**config.mk**
```make
export PLATFORM = asap7
export DESIGN_NAME = shift_left_unit
export DESIGN_NICKNAME = d
export VERILOG_FILES = /design/src/rtl/cpu_pkg.sv /design/src/rtl/shift_left_core.sv /design/src/rtl/shift_left_unit.sv
export SDC_FILE = /design/constraint.sdc
export NUM_CORES = 1
export LEC_CHECK = 0
export BUFFER_PORTS_ARGS = -buffer_cell BUFx4_ASAP7_75t_R
export CORE_MARGIN = 1.5
export CORE_UTILIZATION = 42
export CORNER = TC
export CTS_CLUSTER_DIAMETER = 25
export DETAILED_ROUTE_END_ITERATION = 16
export GPL_TIMING_DRIVEN = 0
export PLACE_DENSITY = 0.73
export SLEW_MARGIN = 0
export SYNTH_ARGS = -nofsm -noshare
export SYNTH_HDL_FRONTEND = slang
export SYNTH_SLANG_ARGS = --single-unit
```
**constraint.sdc**
```tcl
# times in ps, capacitances in fF
create_clock -name clk -period 300 [get_ports clk]
set_clock_uncertainty 20 [all_clocks]
set_input_delay 60 -clock clk [delete_from_list [all_inputs] [get_ports clk]]
set_output_delay 60 -clock clk [all_outputs]
set_load 1 [all_outputs]
```
**src/rtl/cpu_pkg.sv**
```systemverilog
// Shared CPU datapath constants and types.
package cpu_pkg;
    localparam int WORD_W = 16;
    typedef logic [WORD_W-1:0] word_t;
endpackage

```
**src/rtl/shift_left_core.sv**
```systemverilog
// Pure combinational logical left shifter with shifted-out bits and overflow flag.
module shift_left_core
    import cpu_pkg::*;
#(
    parameter int WIDTH = WORD_W,
    parameter int SHAMT = 1
) (
    input  logic [WIDTH-1:0]                      beforeShift,
    output logic [WIDTH-1:0]                      afterShift,
    output logic [((SHAMT > 0) ? SHAMT : 1)-1:0]  shifted_out,
    output logic                                  overflow
);

    assign afterShift = beforeShift << SHAMT;

    // A zero shift loses nothing and cannot change the sign, so the
    // shifted-out port degenerates to a single constant-zero bit.
    generate
        if (SHAMT == 0) begin : g_no_shift
            assign shifted_out = 1'b0;
            assign overflow    = 1'b0;
        end else begin : g_shift
            assign shifted_out = beforeShift[WIDTH-1 -: SHAMT];
            assign overflow    = (|shifted_out) | (afterShift[WIDTH-1] ^ beforeShift[WIDTH-1]);
        end
    endgenerate

endmodule

```
**src/rtl/shift_left_unit.sv**
```systemverilog
// Left-shift unit: combinational result plus a one-cycle registered copy with valid.
module shift_left_unit
    import cpu_pkg::*;
#(
    parameter int WIDTH = WORD_W,
    parameter int SHAMT = 1
) (
    input  logic                                  clk,
    input  logic                                  rst,
    input  logic [WIDTH-1:0]                      beforeShift,
    input  logic                                  in_valid,
    output logic [WIDTH-1:0]                      afterShift,
    output logic [((SHAMT > 0) ? SHAMT : 1)-1:0]  shifted_out,
    output logic                                  overflow,
    output logic [WIDTH-1:0]                      after_q,
    output logic [((SHAMT > 0) ? SHAMT : 1)-1:0]  shifted_out_q,
    output logic                                  overflow_q,
    output logic                                  out_valid
);

    shift_left_core #(
        .WIDTH (WIDTH),
        .SHAMT (SHAMT)
    ) u_core (
        .beforeShift (beforeShift),
        .afterShift  (afterShift),
        .shifted_out (shifted_out),
        .overflow    (overflow)
    );

    // Data registers only load on valid so consumers see the last accepted result.
    always_ff @(posedge clk or posedge rst) begin
        if (rst) begin
            after_q       <= '0;
            shifted_out_q <= '0;
            overflow_q    <= 1'b0;
            out_valid     <= 1'b0;
        end else begin
            out_valid <= in_valid;
            if (in_valid) begin
                after_q       <= afterShift;
                shifted_out_q <= shifted_out;
                overflow_q    <= overflow;
            end
        end
    end

endmodule

```
==> results of run 1 <==
==> how the worst max path moves through the flow <==
| stage | start | end | slack [ps] | depth (start not counted) |
|---|---|---|---|---|
| after floorplan | beforeShift[15] | overflow | 137 | 1 |
| after global placement | beforeShift[15] | overflow | 84 | 3 |
| after detailed placement | beforeShift[15] | overflow | 84 | 3 |
| after CTS | after_q[11] | after_q[11] | 67 | 2 |
| after global routing | shifted_out_q | shifted_out_q | 62 | 2 |
| final | after_q[11] | after_q[11] | 68 | 2 |
==> sequential cells by signal, indices dropped and copies added (netlist names) <==
name / flops
out_valid: 1
after_q: 15
shifted_out_q: 1
overflow_q: 1
==> synth_stat cells, drive strengths merged <==
| cell type | n | area [um2] |
|---|---|---|
| INV | 20 | 0.919 |
| TIELO | 1 | 0.0437 |
| DFFASRHQN | 18 | 6.82 |
| TIEHI | 1 | 0.0437 |
| OR2 | 2 | 0.262 |
| OA21 | 17 | 1.74 |
| BUF | 21 | 1.81 |
| NAND2 | 16 | 1.40 |
==> layout by cell type, fill, tap and decap left out <==
cell type,netlist,layout
BUFx4,0,53
BUFx6f,1,1
NAND2x1,16,16
TIEHIx1,1,18
OR2x2,1,1
BUFx12f,1,1
INVx1,19,19
OA21x2,17,17
BUFx2,18,22
BUFx3,1,1
DFFASRHQNx1,18,18
OR2x6,1,1
INVx4,1,1
TIELOx1,1,2
==> cell type report <==
type                       instances  area (um2)  area share, %
buffer                            21        1.81           8.74
clock buffer                       3       0.219           1.06
inverter                          20       0.919           4.44
multi-input combinational         35        3.40           16.4
sequential                        18        6.82           33.0
tap                               40        1.17           5.64
tie                               20       0.875           4.23
timing repair buffer              54        5.48           26.5
==> per-layer routing <==
| metal | global-route usage (%) | wire (um) | up-vias |
|---|---|---|---|
| M1 | - | - | 392 |
| M2 | 10.9 | 112 | 485 |
| M3 | 8.20 | 115 | 78 |
| M4 | 3.35 | 41 | 27 |
| M5 | 3.02 | 22 | 0 |
| M6 | 0 | 0 | 0 |
| M7 | 0 | 0 | - |
==> through the flow <==
step	cell area (um2)	cells	util, %	total power, mW
global route	20.7	211	69.6	0.158
detailed placement	20.4	207	68.6	0.124
global placement	20.4	207	68.6	0.123
CTS	20.6	210	69.3	0.154
finish	20.7	211	69.6	0.152
floorplan	13.8	114	-	0.0969
==> report_power, final <==
group          leakage, nW  switching, mW  internal, mW  total, mW
clock                0.205         0.0204        0.0104     0.0309
sequential            3.37        0.00418        0.0664     0.0706
combinational         12.3         0.0186        0.0324     0.0511
total                 15.9         0.0432         0.109      0.152
==> cell families after synthesis <==
logic type / after synthesis
other: 2
and+or+nand+nor: 18
buffers and inverters: 41
DFF: 18
AOI/OAI and AO/OA: 17
==> flow_summary.toml, run 1 <==
[grt]
overflow = 0
grt_pass1_wl_um = 482
track_usage_pct = 5.10
grt_max_degree = 19
grt_pass1_vias = 953

[detailed_routing]
wl_per_cell_um = 1.38
via_per_inst = 4.65
routed_wirelength_um = 291
routed-via-count = 982
dr.pass1.iters = 2
antenna_left = 0
drc = 0
dr.first_iter.drc_count = 7

[timing]
worst_slew_pin_slew_ps = 153
max_slew_margin_pct = 52.2
hold_viol = 0
holdWs_ps = 18.6
setup_ws_ps = 68.4
fin_crit_ps = 232
setup_viol = 0
setup_tns_ps = 0
min_period_over_period_pct = 77.2
drv_slew = 0
grt_setup_unrepaired = "false"
fmax_ghz = 4.32

[critical_path]
cpMaxStageDelayCell = "DFFASRHQNx1"
slowest_delay_ps = 68
path_delay_family = "flip-flops"
cp_cell_sequence = "INVx1 -> BUFx4"
critPathKind = "flop to output port"
cp-end-kind = "output port"
required_ps = 220
ff2ff_setup_slack_ps = 160
start_kind = "flop"
crit_buf_inv = 2
r2r-end = "after_q[11]"
cp.arrival_ps = 152
critPathMaxFanout = 2
r2r_start = "after_q[11]"
r2r_cells = 2

[power]
ir_worst_vdd_mv = 3.60
powerDensity_nw_per_um2 = 7370
leakage_nw = 15.9

[cts]
cts_sinks = 18
clkLatencyLatePin_ps = 45
htree_levels = 1
cts_tree = "built"
clk_root_buffer_cell = "BUFx2"
post-cts-setup-buffer-count = 0
clk_pin_slew_worst_paths_ps = 30
cts_resized = 0
cts_buffer_depth = 2
cts-hold-fix-buffers = 0
cts_buffers = 3

[worst_hold_path]
min_from = "in_valid"
hp-class = "primary input to flop"
min_to = "out_valid"
holdPathStages = 2

[finish]
synthToLayoutAreaGrowth_pct = 58.7
fillers = 180
n_antenna_cell = 0
final_nets = 192
drive_above_1_share_pct = 57.3

[synth]
yosysWarningCount = 1
synthAdderAreaFrac_pct = 0
synthCells = 96
synth_xor_area_share_pct = 0
synth_compound_area_share_pct = 13.3
synthSimpleGateAreaFrac_pct = 12.8
synth_comb_area_leader = "buffers and inverters"
ys_seq_area_share_pct = 52.3
syn-cell-area_um2 = 13.0
synth_area_per_cell_um2 = 0.136
ys_seq_elements = 18
synthDistinctLibCells = 13

[floorplan]
ioPinCount = 56
rows = 20
fp.dieW_um = 8.57
die_h_um = 8.57
initial_utilization_pct = 43.8
dieArea_um2 = 73.4
design.core.area_um2 = 29.7

[placement]
portBuffers = 53
gp_congestion = 0.526
pre_cts_ws_ps = 84.0
dp_hpwl_um = 251

[flow_run]
cap_violations = 0

[outcome]
status = "completed"
No activity file was read; power rests on OpenSTA's default activity.
==> run 2: changes to the inputs <==
==> constraint.sdc (replaced) <==
# times in ps, capacitances in fF
create_clock -name clk -period 230 [get_ports clk]
set_clock_uncertainty 20 [all_clocks]
set_input_delay 46 -clock clk [delete_from_list [all_inputs] [get_ports clk]]
set_output_delay 46 -clock clk [all_outputs]
set_load 1 [all_outputs]
==> run 2 against run 1 <==
Critical path depth stayed put. Clock power is 30% higher. Via count is the same. Sequential power grew 30%. First-iteration DRC count stayed put. Cell count is the same. Register-to-register slack worse by 70 ps. Clock-buffer cell count did not move.
==> flow_summary.toml, run 2 (same netlist as run 1, synthesis figures left out) <==
[outcome]
status = "completed"

[critical_path]
cp-end-kind = "output port"
required_ps = 164
critPathMaxFanout = 2
cp.arrival_ps = 152
r2r_cells = 2
start_kind = "flop"
critPathKind = "flop to output port"

[cts]
clk_root_buffer_cell = "BUFx2"
clk_pin_slew_worst_paths_ps = 30
cts_buffers = 3
cts_buffer_depth = 2
htree_levels = 1
clkLatencyLatePin_ps = 45
cts_sinks = 18
cts_resized = 0
cts_tree = "built"

[detailed_routing]
wl_per_cell_um = 1.38
dr_wl_m4_um = 40
top_layer_used = "M5"
antenna_left = 0
drc = 0
via_per_inst = 4.65
routed-via-count = 982
routed_wirelength_um = 291
wl_m3_um = 115
dr.pass1.iters = 2
dr.first_iter.drc_count = 7
m2_length_um = 113

[timing]
worst_slew_pin_slew_ps = 153
drv_slew = 0
holdWs_ps = 4.58
hold_viol = 0
fin_crit_ps = 218
max_slew_margin_pct = 52.2
grt_setup_unrepaired = "false"
setup_tns_ps = 0
min_period_over_period_pct = 94.6
fmax_ghz = 4.60
setup_viol = 0

[finish]
post-route-util_pct = 69.6
layout_commonest_cell = "BUFx4"
synthToLayoutAreaGrowth_pct = 58.7
largest_reg_flops = 15
final_nets = 192
n_antenna_cell = 0
largest_register = "after_q"
drive_above_1_share_pct = 57.3
final_cell_mix = "53 x BUFx4, 22 x BUFx2, 19 x INVx1, 18 x DFFASRHQNx1, 18 x TIEHIx1"
layout.cells.non_filler = 211

[floorplan]
rows = 20
ioPinCount = 56
fp.dieW_um = 8.57
design.core.area_um2 = 29.7
initial_utilization_pct = 43.8
dieArea_um2 = 73.4
die_h_um = 8.57

[power]
powerDensity_nw_per_um2 = 9610
ir_worst_vdd_mv = 4.69
leakage_nw = 15.9

[grt]
grt_pass1_wl_um = 482
overflow = 0
grt_max_degree = 19
grt_pass1_vias = 953
track_usage_pct = 5.09

[placement]
gp_congestion = 0.526
portBuffers = 53
dp_hpwl_um = 251
place_inst = 207

[worst_hold_path]
hp-class = "primary input to flop"
holdPathStages = 2

[flow_run]
cap_violations = 0
## run 2: path summary, 6_finish.rpt
path / startpoint / endpoint / slack (ps)
setup / recovery: after_q[11] / after_q[11] / 12
hold / removal: in_valid / out_valid / 5
setup reg to reg: after_q[11] / after_q[11] / 90
hold reg to reg: after_q[1] / after_q[1] / 46
max in group asynchronous: rst / after_q[13] / 140
min in group asynchronous: rst / after_q[2] / 19
## run 2: where the power goes
group          switching [mW]  leakage (nW)  internal [mW]
clock                  0.0266         0.205         0.0136
combinational          0.0243          12.3         0.0423
sequential            0.00546          3.37         0.0866
total                  0.0563          15.9          0.143
## run 2: through the flow
| step | power [mW] | worst slack, ps | cell area, um2 |
|---|---|---|---|
| final | 0.199 | 12.4 | 20.7 |
| after global routing | 0.206 | 6.03 | 20.7 |
| after CTS | 0.201 | 11.1 | 20.7 |
| after detailed placement | 0.162 | 42.0 | 20.4 |
| after global placement | 0.161 | 42.0 | 20.4 |
| after floorplan | 0.126 | 82.3 | 13.8 |
## run 2: layout make-up
cell class	instances	area, um2
plain buffers	21	1.81
fillers	180	9.05
clock buffers	3	0.219
flip-flops and latches	18	6.82
tie cells	20	0.875
multi-input cells	35	3.40
well taps	40	1.17
repair buffers	54	5.48
inverters	20	0.919
## run 2: timing repair
action,in CTS,in global routing
hold buffers,1,0
hold endpoints to repair,1,0
setup buffers,0,0
## run 2: routing by layer
| metal | track usage [%] | vias up |
|---|---|---|
| M6 | 0 | 0 |
| M1 | - | 392 |
| M2 | 10.9 | 485 |
| M7 | 0 | - |
| M3 | 8.20 | 78 |
| M4 | 3.35 | 27 |
| M5 | 3.02 | 0 |
## run 2: critical path, cell delays in order (launching register included)
cell         delay, ps
DFFASRHQNx1         68
INVx1               14
BUFx4               25
==> run 3: changes to the inputs <==
--- a/config.mk
+++ b/config.mk
@@ -7,12 +7,13 @@
 export LEC_CHECK = 0
 export BUFFER_PORTS_ARGS = -buffer_cell BUFx4_ASAP7_75t_R
 export CORE_MARGIN = 1.5
-export CORE_UTILIZATION = 42
+export CORE_UTILIZATION = 45
 export CORNER = TC
 export CTS_CLUSTER_DIAMETER = 25
 export DETAILED_ROUTE_END_ITERATION = 16
 export GPL_TIMING_DRIVEN = 0
-export PLACE_DENSITY = 0.73
+export PLACE_DENSITY = 0.78
+export RECOVER_POWER = 25
 export SLEW_MARGIN = 0
 export SYNTH_ARGS = -nofsm -noshare
 export SYNTH_HDL_FRONTEND = slang
==> run 3 against run 2 <==
Sequential power about the same. Sequential share of layout area up 0.093 points. Die area down 4.4%. Cell count down 0.95%. Design area down 0.28%. Worst setup slack worse by 1.2 ps. Routed wire length up 7.9%. Non-clock buffer count unchanged. Core utilization up 5.7 points. Global-route usage up 0.67 points. Clock power about the same.
==> flow_summary.toml, run 3 (same netlist as run 1, synthesis figures left out) <==
[floorplan]
rows = 19
design.core.area_um2 = 27.4
die_h_um = 8.38
dieArea_um2 = 70.2
ioPinCount = 56
fp.dieW_um = 8.38
initial_utilization_pct = 47.5

[critical_path]
start_kind = "flop"
critPathMaxFanout = 2
cp-end-kind = "output port"
required_ps = 164
cp.arrival_ps = 153
critPathKind = "flop to output port"

[timing]
setup_tns_ps = 0
hold_viol = 0
fin_crit_ps = 219
fmax_ghz = 4.57
worst_slew_pin_slew_ps = 156
grt_setup_unrepaired = "false"
min_period_over_period_pct = 95.1
setup_viol = 0
drv_slew = 0
max_slew_margin_pct = 51.1

[detailed_routing]
via_per_inst = 4.77
routed_wirelength_um = 314
drc = 0
routed-via-count = 997
antenna_left = 0
wl_per_cell_um = 1.50
dr.pass1.iters = 4
dr.first_iter.drc_count = 27

[cts]
cts_tree = "built"
cts_resized = 0
clk_pin_slew_worst_paths_ps = 29
clk_root_buffer_cell = "BUFx2"
cts_buffer_depth = 2
htree_levels = 1
cts_sinks = 18
clkLatencyLatePin_ps = 44
cts_buffers = 3

[grt]
grt_pass1_vias = 1014
overflow = 0
grt_max_degree = 19
grt_pass1_wl_um = 506
track_usage_pct = 5.76

[finish]
layout_commonest_cell = "BUFx4"
final_nets = 192
largest_register = "after_q"
largest_reg_flops = 15
synthToLayoutAreaGrowth_pct = 58.3
n_antenna_cell = 0
final_cell_mix = "53 x BUFx4, 22 x BUFx2, 19 x INVx1, 18 x DFFASRHQNx1, 18 x TIEHIx1"
drive_above_1_share_pct = 57.3

[flow_run]
cap_violations = 0

[worst_hold_path]
hp-class = "primary input to flop"

[power]
powerDensity_nw_per_um2 = 9660
ir_worst_vdd_mv = 5.33
leakage_nw = 15.9
power.total_mw = 0.199

[placement]
gp_congestion = 0.528
portBuffers = 53
dp_hpwl_um = 271

[outcome]
status = "completed"
[run 3: cell counts in the layout (fill, tap and decap cells not counted)]
Identical to the previous run, type by type.
[run 3: through the flow]
| step | cells | hold WS, ps | utilization (%) | area (um2) | setup slack (ps) |
|---|---|---|---|---|---|
| global route | 209 | 3.21 | 75.2 | 20.6 | 3.40 |
| detailed placement | 205 | 42.1 | 74.2 | 20.3 | 41.6 |
| floorplan | 114 | 15.6 | - | 13.8 | 82.3 |
| finish | 209 | 6.69 | 75.2 | 20.6 | 11.2 |
| global placement | 205 | 41.8 | 74.2 | 20.3 | 41.9 |
| CTS | 209 | 5.12 | 75.2 | 20.6 | 10.6 |
[run 3: critical path, cell delays in order (launching register included)]
cell	delay, ps
DFFASRHQNx1	70
INVx1	14
BUFx4	25
[run 3: final cells by class]
type	count	area, um2
timing repair buffer	54	5.48
clock buffer	3	0.219
inverter	20	0.919
buffer	21	1.81
fill	161	6.79
tap	38	1.11
tie	20	0.875
multi-input combinational	35	3.40
sequential	18	6.82
[run 3: timing repair]
item,CTS,global route
hold endpoints to repair,1,0
setup buffers,0,0
hold buffers,1,0
setup endpoints to repair,0,0
[run 3: layer usage]
metal	track usage (%)	up-vias	routed length, um
M7	0	-	0
M2	12.5	513	109
M3	10.2	68	136
M6	0	0	0
M5	2.52	0	21
M4	3.37	24	47
M1	-	392	-
[run 3: final timing paths]
check                                  from           to  slack, ps  cells after the start
worst max-delay path            after_q[11]  after_q[11]         11                      2
worst min-delay path               in_valid    out_valid          7                      2
worst max register to register   after_q[3]   after_q[3]         89                      2
worst min register to register   after_q[6]   after_q[6]         46                      2
max in group asynchronous               rst  after_q[15]        138                      2
min in group asynchronous               rst   after_q[4]         22                      2
[run 3: report_power, final]
group | leakage, nW | internal [mW] | total (mW) | switching (mW)
registers | 3.37 | 0.0866 | 0.0922 | 0.00562
clock network | 0.205 | 0.0136 | 0.0401 | 0.0265
logic | 12.3 | 0.0423 | 0.0669 | 0.0245
